==> src/rtl/fetch_pkg.sv <==
// Shared types and constants for the instruction-fetch slice.
// Widths, FSM encodings and the queued {pc, inst} entry.
package fetch_pkg;

  localparam int INST_W = 32;
  localparam int ADDR_W = 32;

  localparam logic [ADDR_W-1:0] DEF_RESET_PC = '0;

  localparam logic [1:0] ST_BOOT = 2'd0;
  localparam logic [1:0] ST_RUN  = 2'd1;
  localparam logic [1:0] ST_HALT = 2'd2;

  typedef struct packed {
    logic [ADDR_W-1:0] pc;
    logic [INST_W-1:0] inst;
  } fetch_entry_t;

endpackage

==> src/rtl/fetch_queue.sv <==
// DEPTH-entry synchronous FIFO of fetched {pc, inst} pairs.
// Flush wins over push and pop in the same cycle.
module fetch_queue
  import fetch_pkg::*;
#(
  parameter int DEPTH = 2
) (
  input  logic                   clk,
  input  logic                   rst_n,
  input  logic                   push,
  input  logic                   pop,
  input  logic                   flush,
  input  fetch_entry_t           din,
  output fetch_entry_t           head,
  output logic                   full,
  output logic                   empty,
  output logic [$clog2(DEPTH):0] count
);

  localparam int PW = $clog2(DEPTH);
  localparam int CW = PW + 1;

  fetch_entry_t   mem [DEPTH];
  logic [PW-1:0]  wr_ptr;
  logic [PW-1:0]  rd_ptr;
  logic           do_push;
  logic           do_pop;

  assign full    = (count == CW'(DEPTH));
  assign empty   = (count == '0);
  assign do_pop  = pop & ~empty;
  assign do_push = push & (~full | do_pop);
  assign head    = mem[rd_ptr];

  always_ff @(posedge clk or negedge rst_n) begin
    if (!rst_n) begin
      wr_ptr <= '0;
      rd_ptr <= '0;
      count  <= '0;
      for (int i = 0; i < DEPTH; i++)
        mem[i] <= '0;
    end else if (flush) begin
      wr_ptr <= '0;
      rd_ptr <= '0;
      count  <= '0;
    end else begin
      if (do_push) begin
        mem[wr_ptr] <= din;
        wr_ptr      <= wr_ptr + PW'(1);
      end
      if (do_pop)
        rd_ptr <= rd_ptr + PW'(1);
      count <= count + CW'(do_push) - CW'(do_pop);
    end
  end

endmodule

==> src/rtl/inst_fetch_ctrl.sv <==
// Fetch sequencer: owns the PC, drives the ROM address and
// feeds decode from a small {pc, inst} queue.
module inst_fetch_ctrl
  import fetch_pkg::*;
#(
  parameter logic [ADDR_W-1:0] RESET_PC = DEF_RESET_PC,
  parameter int                DEPTH    = 2
) (
  input  logic              clk,
  input  logic              rst_n,
  output logic [ADDR_W-1:0] rom_addr,
  input  logic [INST_W-1:0] rom_inst,
  output logic              out_valid,
  input  logic              out_ready,
  output logic [INST_W-1:0] out_inst,
  output logic [ADDR_W-1:0] out_pc,
  input  logic              redirect_valid,
  input  logic [ADDR_W-1:0] redirect_target,
  input  logic              halt,
  output logic [31:0]       fetch_cnt
);

  logic [1:0]              state;
  logic [ADDR_W-1:0]       pc;
  logic                    redir;
  logic                    pop;
  logic                    push;
  logic                    q_full;
  logic                    q_empty;
  logic [$clog2(DEPTH):0]  q_count_unused;
  fetch_entry_t            q_din;
  fetch_entry_t            q_head;

  assign rom_addr  = pc;
  assign out_valid = ~q_empty;
  assign out_pc    = q_head.pc;
  assign out_inst  = q_head.inst;

  // Redirects only count once the first fetch slot exists
  assign redir = redirect_valid & (state != ST_BOOT);
  assign pop   = out_valid & out_ready;
  assign push  = (state == ST_RUN) & ~halt & ~redirect_valid
               & (~q_full | pop);

  assign q_din.pc   = pc;
  assign q_din.inst = rom_inst;

  fetch_queue #(
    .DEPTH (DEPTH)
  ) u_queue (
    .clk   (clk),
    .rst_n (rst_n),
    .push  (push),
    .pop   (pop),
    .flush (redir),
    .din   (q_din),
    .head  (q_head),
    .full  (q_full),
    .empty (q_empty),
    .count (q_count_unused)
  );

  always_ff @(posedge clk or negedge rst_n) begin
    if (!rst_n) begin
      pc        <= RESET_PC;
      fetch_cnt <= '0;
    end else if (redir) begin
      pc <= {redirect_target[ADDR_W-1:2], 2'b00};
    end else if (push) begin
      pc        <= pc + ADDR_W'(4);
      fetch_cnt <= fetch_cnt + 32'd1;
    end
  end

  always_ff @(posedge clk or negedge rst_n) begin
    if (!rst_n) begin
      state <= ST_BOOT;
    end else begin
      case (state)
        ST_BOOT: state <= ST_RUN;
        ST_RUN:  if (halt) state <= ST_HALT;
        ST_HALT: if (!halt) state <= ST_RUN;
        default: state <= ST_BOOT;
      endcase
    end
  end

endmodule
==> config.mk <==
export PLATFORM = asap7
export DESIGN_NAME = inst_fetch_ctrl
export DESIGN_NICKNAME = d
export VERILOG_FILES = /design/src/rtl/fetch_pkg.sv /design/src/rtl/fetch_queue.sv /design/src/rtl/inst_fetch_ctrl.sv
export SDC_FILE = /design/constraint.sdc
export NUM_CORES = 1
export LEC_CHECK = 0
export ABC_CLOCK_PERIOD_IN_PS = 910
export BUFFER_PORTS_ARGS = -buffer_cell BUFx3_ASAP7_75t_R
export CORE_ASPECT_RATIO = 0.7
export CORE_MARGIN = 1.2
export CORE_UTILIZATION = 29
export CORNER = TC
export DETAILED_ROUTE_END_ITERATION = 16
export REMOVE_ABC_BUFFERS = 1
export SYNTH_ARGS = -nofsm -noshare
export SYNTH_HDL_FRONTEND = slang
export SYNTH_SLANG_ARGS = --single-unit
==> constraint.sdc <==
# times in ps, capacitances in fF
create_clock -name clk -period 910 [get_ports clk]
set_input_delay 45.5 -clock clk [delete_from_list [all_inputs] [get_ports clk]]
set_output_delay 45.5 -clock clk [all_outputs]
set_load 2 [all_outputs]
* Word level (Yosys, flattened, before mapping)
Cells that the tools add are included.
Widths: inputs -> output; s select.
** Word-level totals
- Bits in registers :: 198
- Latch bits :: 0
- RAM bits :: 0
- Memory bits (read-only) :: 0
- Output and inout bits :: 129
- Logic and storage cells :: 66
- Memories :: 0
** Operators by class
- Add/sub/neg operators :: 6
- $mul :: 0
- Div/mod/pow operators :: 0
- $lt $le $gt $ge :: 3
- Equality and inequality tests :: 5
- Shift operators :: 0
- Muxes and demuxes :: 16
- Bitwise logic cells :: 16
- Reduce and logical (&&, ||, !) cells :: 10
** Operator list (number)
- $mux 64 :: 4
- $bwmux 128 :: 1
- $demux 64 s1 :: 1
- $mux 32 :: 2
- $add 32x1->32 const B :: 1
- $add 32x3->32 const B :: 1
- $reduce_bool 2->1 :: 4
- $and 1x1->1 :: 7
- $mux 2 :: 3
- $pmux 2 s3 :: 1
- $reduce_and 2->1 :: 3
- $not 1->1 :: 5
- $eq 2x2->1 const B :: 2
- $ge 2x2->1 const B :: 2
- $logic_not 2->1 :: 2
- $mux 1 :: 4
- $ne 2x2->1 const B :: 2
- $not 1->2 :: 2
- $add 1x1->1 const B :: 2
- $add 2x1->2 :: 1
- $eq 2x1->1 const B :: 1
- $lt 2x1->1 const B :: 1
- $or 1x1->1 :: 2
- $sub 2x1->2 :: 1
- $logic_and 1x1->1 :: 1

* Depth between registers and ports, before layout
Gate-level depths: netlist of the first run.
- Depth in word-level cells :: 9
- Mapped depth :: 8
- Depth with buffers taken out :: 5

* By module
A second synthesis of the first run with hierarchy kept.
** Second synthesis, totals
- Cells, all modules :: 1060
- Area total of the unflattened synthesis :: 157.304 um^2
** Modules (own cells, without submodules)
- fetch_queue :: instances 1, cells an instance 666, area an instance 102.031 um^2
- inst_fetch_ctrl :: instances 1, cells an instance 394, area an instance 55.273 um^2

* Worst setup path after synthesis of the first run
Ideal clock, no wire load.
- Kind :: register to register
- Start :: register fetch_cnt[6]
- End :: register fetch_cnt[30]
- Data arrival time :: 306.1 ps
- Required time :: 883.5 ps
- Setup slack :: 577.4 ps
- Cell stages (with the launch flop) :: 7
- Clock period less this slack :: 332.6 ps
- Cells stage by stage :: DFFASRHQNx1 OR4x2 OR3x1 OR4x2 BUFx6f OR5x1 XNOR2x1
** Between the ends
- Cells in the longest elaborated chain, start to end :: 1
** RTL lines
- start, declared :: line inst_fetch_ctrl.sv:20 : output logic [31:0] fetch_cnt
- start signal, assigned :: line inst_fetch_ctrl.sv:71 : fetch_cnt <= fetch_cnt + 32'd1;
- $add 32x1->32 :: line inst_fetch_ctrl.sv:71
No other way between the ends.
A chain may end at the register's enable or synchronous reset.

* Final worst setup path of the first run
- Start :: register u_queue.rd_ptr
- End :: output port out_inst[8]
** Between the ends
- Cells in the longest elaborated chain, start to end :: 4
** RTL lines
- start, declared :: line fetch_queue.sv:25 : logic [PW-1:0] rd_ptr;
- start signal, assigned :: line fetch_queue.sv:52 : rd_ptr <= rd_ptr + PW'(1);
- $not 1->2 (not written as such) :: line fetch_queue.sv:33 : assign head = mem[rd_ptr];
- $mux 64 (not written as such) (3 in a row) :: line fetch_queue.sv:33
- end, declared :: line inst_fetch_ctrl.sv:15 : output logic [INST_W-1:0] out_inst,
No other way between the ends. The select of a mux whose other input is x is not followed.

==> flow_metrics.env, run 1 <==
export IMPL_nNetsFinal=1539
export IMPL_drtIter0Drc=250
export IMPL_path_cells="BUFx6f -> BUFx24 -> NAND2x1 -> OA21x2 -> BUFx3"
export IMPL_clock_sinks=192
export IMPL_finalCritPeriodShare=0.452
export IMPL_seqPwrFrac=0.347
export IMPL_critPathMaxStageDelay_ps=65
export IMPL_p_leak_uw=0.134
export IMPL_drtPass1Iterations=4
export IMPL_grt_use_total=0.0723
export IMPL_routed_wirelength_um=3740
export IMPL_synth_area_sq_um=148
export IMPL_ys_seq_elements=192
export IMPL_wl_m4_um=315
export IMPL_routed_via_density=6.75
export IMPL_arrival_ps=366
export IMPL_synthCells=1036
export IMPL_hold_violations=0
export IMPL_area_growth_pct=27.4
export IMPL_cts_htree_levels=4
export IMPL_root_buffer="BUFx8"
export IMPL_clock_latency_ps=82
export IMPL_synth_flop_cell="DFFASRHQNx1"
export IMPL_num_vias=11200
export IMPL_cp_top_family="buffers and inverters"
export IMPL_die_area_sq_um=625
export IMPL_cp_required_ps=865
export IMPL_drcViolationCount=0
export IMPL_synth_distinct_cells=34
export IMPL_gp_congestion=0.548
export IMPL_swShare=0.358
export IMPL_ys_async_sr_fraction=1.00
export IMPL_fmax_mhz=2430
export IMPL_worst_path_buf_inv=3
export IMPL_end_kind="output port"
export IMPL_initial_utilization=0.295
export IMPL_routedWlPerCell_um=2.26
export IMPL_maxCapViolCount=0
export IMPL_ant_nets=0
export IMPL_critPathSlowestCell="DFFASRHQNx1"
export IMPL_vdd_ir_drop_max_mv=2.03
export IMPL_syn_area_per_cell_sq_um=0.143
export IMPL_final_design_area_no_fill_sq_um=188
export IMPL_worstSetupPathType="reg2out"
export IMPL_pwr_share_comb=0.463
export IMPL_wl_m2_um=1550
export IMPL_n_antenna_cell=0
export IMPL_status="completed"
export IMPL_setup_tns_ps=0
export IMPL_cts_made_buffers=17
export IMPL_finalSetupViolCount=0
export IMPL_holdCritPathClass="in2reg"
export IMPL_skew_ps=7.71
export IMPL_rsz0062_at_grt="no"
export IMPL_overflow=0
export IMPL_dpl_cell_area_sq_um=174
export IMPL_grt_max_degree=125
export IMPL_dp_hpwl_um=2500
export IMPL_relSlewSlack=0.212
export IMPL_p_clk_frac=0.191
export IMPL_core_sq_um=501
export IMPL_cts_tree="done"
export IMPL_clk_pin_slew_ps=15
export IMPL_synth_yosys_warnings=1
export IMPL_drive_gt1_frac=0.386
export IMPL_p_per_area_mw_per_mm2=7290
export IMPL_slew_violations=0
export IMPL_critPathMaxFanout=68
export IMPL_grt_pass1_vias=10300
export IMPL_switchingPower_uw=491
export IMPL_clockBufferDepth=2
export IMPL_rows=69
export IMPL_die_width_um=29.4
export IMPL_tightest_slew_ps=252
export IMPL_period_minus_slack_ps=411
export IMPL_grt_pass1_wl_um=5730
export IMPL_portBuffers=191
export IMPL_io_pins=198
export IMPL_cp_start_kind="register"
export IMPL_die_y_um=21.3
export IMPL_dr_wl_m3_um=1750
export IMPL_seq_area_frac_synth=0.493
export IMPL_p_int_uw=881
## worst paths after layout
check,to,from,depth (start not counted),slack [ps]
worst max-delay path,out_inst[8],u_queue.rd_ptr,5,499
worst min-delay path,u_queue.mem[93],rom_inst[29],3,5
worst max register to register,u_queue.mem[28],state[0],6,512
worst min register to register,fetch_cnt[31],fetch_cnt[31],2,67
max in group asynchronous,u_queue.mem[50],rst_n,4,726
min in group asynchronous,u_queue.mem[90],rst_n,3,9
## per-stage QoR
| step | hold slack [ps] | setup WS, ps | power, uW | std cells | util |
|---|---|---|---|---|---|
| after detailed placement | 67.1 | 517 | 1110 | 1536 | 0.347 |
| after global routing | 0.183 | 493 | 1430 | 1656 | 0.376 |
| after CTS | 0.0670 | 515 | 1380 | 1652 | 0.374 |
| after global placement | 66.4 | 524 | 1110 | 1536 | 0.347 |
| final | 4.83 | 499 | 1370 | 1656 | 0.376 |
| after floorplan | 24.3 | 247 | 920 | 1164 | - |
## cells in the final DEF, fill, tap and decap left out, types with 7 or more instances in the layout
cell type	synthesis	layout
BUFx3	2	196
DFFASRHQNx1	192	192
TIEHIx1	1	192
OA21x2	162	162
NAND2x1	158	158
INVx1	138	138
BUFx2	63	89
AO21x1	66	66
OR3x1	43	43
AND2x2	40	40
XNOR2x2	30	30
OR4x1	26	26
AND3x1	19	19
OR5x1	19	19
AO32x1	18	18
BUFx16f	0	16
NOR2x1	10	10
OR2x2	9	9
AND4x1	7	7
## routing by layer
layer / vias to the layer above / share of wire / track usage
M1: 4097 / - / -
M2: 6347 / 0.41 / 0.173
M3: 602 / 0.47 / 0.138
M4: 135 / 0.084 / 0.0273
M5: 0 / 0.033 / 0.0159
M6: 0 / 0 / 0
M7: - / 0 / 0
## power groups by stage
| stage | Clock [uW] | Combinational, uW | Sequential (uW) |
|---|---|---|---|
| 2_1_floorplan | 0 | 431 | 489 |
| 3_3_place_gp | 0 | 626 | 479 |
| 3_5_place_dp | 0 | 629 | 481 |
| 4_1_cts | 267 | 638 | 476 |
| 5_1_grt | 274 | 671 | 483 |
| 6_report | 262 | 635 | 476 |
## final cells by class
cell class | instances | area [sq um]
flip-flops and latches | 192 | 72.8
inverters | 138 | 6.04
fillers | 2446 | 313
well taps | 173 | 5.04
repair buffers | 287 | 24.4
multi-input cells | 638 | 63.9
clock inverters | 8 | 1.02
clock buffers | 24 | 6.42
tie cells | 196 | 8.57
## flip-flops by register name (all words and copies together) (netlist names)
name,flops
u_queue.count,2
u_queue.rd_ptr,1
state,2
rom_addr,30
fetch_cnt,32
u_queue.wr_ptr,1
u_queue.mem,124
## cells in the mapped netlist (all sizes together), types with 10 or more instances
library cell	count	area [sq um]
INV	138	6.04
AND2	40	3.50
AND3	19	1.66
BUF	66	4.91
NAND2	158	13.8
AO21	66	5.77
NOR2	10	0.875
DFFASRHQN	192	72.8
OR5	19	2.22
OR3	43	3.76
AO32	18	2.10
XNOR2	34	5.51
OR4	28	2.89
OA21	162	16.5
## logic make-up after synthesis
| family | share of synthesized area |
|---|---|
| compound gates | 0.188 |
| other cells | 0.000592 |
| buf+inv | 0.0741 |
| xor+xnor | 0.0384 |
| flops | 0.493 |
| simple gates | 0.206 |
| fa+ha+maj | 0.000888 |
## worst reg2reg max path, stage delays in order (launching register included)
cell	delay, ps
DFFASRHQNx1	82
INVx1	18
AND4x1	71
AND3x1	43
BUFx3	83
AND2x2	62
AO21x1	17
## what timing repair did
action,4_1_cts,5_1_grt
setup buffers,0,0
hold buffers,84,3
endpoints found under the hold margin,160,3
resized for setup,0,0
Note: power is estimated with default switching activity, not from simulation.
==> run 2: changes to the inputs <==
- ABC_AREA: not set -> 1
- ABC_CLOCK_PERIOD_IN_PS: 910 -> 395
- clock period: 910 -> 395 ps (I/O delays scaled with it)
==> run 2 against run 1 <==
Die area is 9.2% higher. Global-route usage rose by 0.22 points. Clock-buffer cell count shrank 6. Worst hold slack improved by 0.87 ps. Core utilization increased by 1.4 points. Area after synthesis increased by 10%. Combinational power rose to 2.5 times the previous value. Sequential cell count stayed put. First-iteration DRC count is 6.0% lower. Critical path type is now reg2reg. Critical endpoint is now rom_addr[21]. Highest routed layer unchanged.
==> flow_metrics.env, run 2 <==
export IMPL_synth_flop_cell="DFFASRHQNx1"
export IMPL_finalSetupViolCount=0
export IMPL_n_antenna_cell=0
export IMPL_critPathMaxStageDelay_ps=68
export IMPL_tightest_slew_ps=235
export IMPL_clock_sinks=192
export IMPL_period_minus_slack_ps=361
export IMPL_routedWlPerCell_um=2.08
export IMPL_critPathSlowestCell="DFFASRHQNx1"
export IMPL_seq_area_frac_synth=0.447
export IMPL_holdCritPathClass="in2reg"
export IMPL_die_area_sq_um=683
export IMPL_maxCapViolCount=0
export IMPL_cp_required_ps=469
export IMPL_fillers=2695
export IMPL_clockBufferDepth=2
export IMPL_yosys_top_cells_area="DFFASRHQNx1 45%, NOR2x1 10%, NAND2x1 8.2%"
export IMPL_wl_m2_um=1740
export IMPL_rows=72
export IMPL_critPathMaxFanout=22
export IMPL_num_vias=12600
export IMPL_p_per_area_mw_per_mm2=15600
export IMPL_skew_ps=9.56
export IMPL_io_pins=198
export IMPL_grt_use_total=0.0745
export IMPL_hold_depth=6
export IMPL_portBuffers=191
export IMPL_clk_pin_slew_ps=17
export IMPL_fin_ws_ps=33.9
export IMPL_setup_tns_ps=0
export IMPL_area_growth_pct=31.3
export IMPL_cts_tree="done"
export IMPL_routed_via_density=6.40
export IMPL_status="completed"
export IMPL_whs_endpoint="rom_addr[25]"
export IMPL_reg2reg_from="u_queue.count[0]"
export IMPL_ys_seq_elements=192
export IMPL_die_y_um=22.2
export IMPL_cp_start_kind="register"
export IMPL_overflow=0
export IMPL_wl_m4_um=371
export IMPL_clock_latency_ps=85
export IMPL_drtPass1Iterations=4
export IMPL_gp_congestion=0.543
export IMPL_dr_wl_m3_um=1820
export IMPL_die_width_um=30.7
export IMPL_ant_nets=0
export IMPL_r2r_end="rom_addr[21]"
export IMPL_ys_async_sr_fraction=1.00
export IMPL_root_buffer="BUFx8"
export IMPL_reg2reg_slack_ps=34
export IMPL_post_place_ws_ps=64.0
export IMPL_synthCells=1189
export IMPL_final_common_cell="BUFx2"
export IMPL_yosysMostFrequentCell="NOR2x1"
export IMPL_largest_register_ffs=124
export IMPL_top_layer_used="M5"
export IMPL_worst_r2r_cell_count=10
export IMPL_relSlewSlack=0.266
export IMPL_arrival_ps=435
export IMPL_min_delay_start="redirect_target[25]"
export IMPL_vdd_ir_drop_max_mv=4.15
export IMPL_fin_total_pwr_uw=3330
export IMPL_initial_utilization=0.297
export IMPL_grt_max_degree=94
export IMPL_nNetsFinal=1843
export IMPL_most_common_layout_cells="227 x BUFx2, 205 x BUFx3, 195 x NOR2x1, 192 x DFFASRHQNx1, 192 x TIEHIx1"
export IMPL_syn_area_per_cell_sq_um=0.137
export IMPL_regMostFlops="u_queue.mem"
export IMPL_fmax_mhz=2770
export IMPL_cts_htree_levels=4
export IMPL_post_cts_resized=0
export IMPL_grt_pass1_wl_um=6330
export IMPL_drtIter0Drc=235
export IMPL_routed_wirelength_um=4090
export IMPL_cts_setup_buffers=0
export IMPL_grt_pass1_vias=12000
export IMPL_drive_gt1_frac=0.346
export IMPL_slew_violations=0
export IMPL_synth_common_cells="195 x NOR2x1, 192 x DFFASRHQNx1, 152 x NAND2x1, 140 x AO21x1, 137 x INVx1"
export IMPL_cp_top_family="simple AND/OR/NAND/NOR gates"
export IMPL_dp_hpwl_um=2820
export IMPL_path_cells="INVx2 -> NOR2x1 -> AO21x2 -> NOR2x2 -> NOR2x2 -> BUFx6f -> AOI22x1 -> BUFx2 -> OAI21x1 -> BUFx2"
export IMPL_worstSetupPathType="reg2reg"
export IMPL_p_leak_uw=0.157
export IMPL_synth_area_leader_cell="DFFASRHQNx1"
export IMPL_drcViolationCount=0
export IMPL_finalCritPeriodShare=0.914
export IMPL_hold_violations=0
export IMPL_core_sq_um=549
export IMPL_cts_made_buffers=17
export IMPL_synth_top_area_frac=0.447
export IMPL_synth_area_sq_um=163
export IMPL_synth_distinct_cells=30
export IMPL_worst_path_buf_inv=4
export IMPL_end_kind="register"
export IMPL_postCtsHoldBufs=226
export IMPL_rsz0062_at_grt="no"
export IMPL_synth_yosys_warnings=1
run 2: cell count changes in the layout (fill, tap and decap cells not counted), sizes merged, moves of 34 or more:
| cell | before | now |
|---|---|---|
| BUF | 311 | 460 |
| OAI21 | 4 | 65 |
| XNOR2 | 34 | 0 |
| AO21 | 66 | 141 |
| OR3 | 43 | 4 |
| OA21 | 162 | 72 |
| NOR2 | 10 | 199 |
| XOR2 | 1 | 37 |
run 2: logic make-up after synthesis:
logic type | after synthesis | synth area share
buf+inv | 215 | 0.0789
flops | 192 | 0.447
fa+ha+maj | 1 | 0.000806
simple gates | 432 | 0.242
compound gates | 310 | 0.194
xor+xnor | 37 | 0.0364
other cells | 2 | 0.000537
run 2: per-stage QoR:
step           hold slack (ps)  instances  utilization  area (sq um)
6_report                  5.69       1968        0.390           214
5_1_grt                   1.06       1968        0.390           214
4_1_cts                  0.138       1968        0.390           214
3_5_place_dp              40.6       1710        0.346           190
3_3_place_gp              40.5       1710        0.346           190
2_1_floorplan            -1.41       1313            -           165
run 2: worst register-to-register path, delay by kind of cell (launching register included):
| kind | cells | stage delay [ps] |
|---|---|---|
| AOI/OAI and AO/OA | 3 | 79 |
| buffers and inverters | 4 | 99 |
| DFF | 1 | 68 |
| and+or+nand+nor | 3 | 104 |
run 2: final cells by class:
class / instances / area [sq um] / share of cell area
clock buffer: 18 / 5.38 / 0.0252
clock inverter: 14 / 2.14 / 0.0100
inverter: 145 / 6.47 / 0.0303
multi-input combinational: 780 / 77.1 / 0.361
sequential: 192 / 72.8 / 0.340
tap: 181 / 5.28 / 0.0247
tie: 196 / 8.57 / 0.0401
timing repair buffer: 442 / 36.1 / 0.169
run 2: power by group:
group / leakage [uW] / total, uW / switching [uW] / internal, uW
Clock: 0.0104 / 585 / 273 / 312
Sequential: 0.0334 / 1130 / 231 / 902
Combinational: 0.113 / 1610 / 797 / 814
Total: 0.157 / 3330 / 1300 / 2030
run 2: routing by layer:
layer,global-route usage,vias up
M6,0,0
M1,-,4728
M7,0,-
M4,0.0226,156
M5,0.0235,0
M3,0.140,702
M2,0.180,7015
run 2: worst max path at each step:
stage | startpoint | endpoint | slack (ps) | depth (start not counted)
after floorplan | u_queue.wr_ptr | u_queue.mem[0] | -287 | 2
after global placement | u_queue.count[0] | rom_addr[30] | 67 | 8
after detailed placement | u_queue.count[0] | rom_addr[30] | 64 | 8
after CTS | u_queue.count[0] | rom_addr[21] | 39 | 10
after global routing | u_queue.count[0] | rom_addr[21] | 19 | 10
final | u_queue.count[0] | rom_addr[21] | 34 | 10
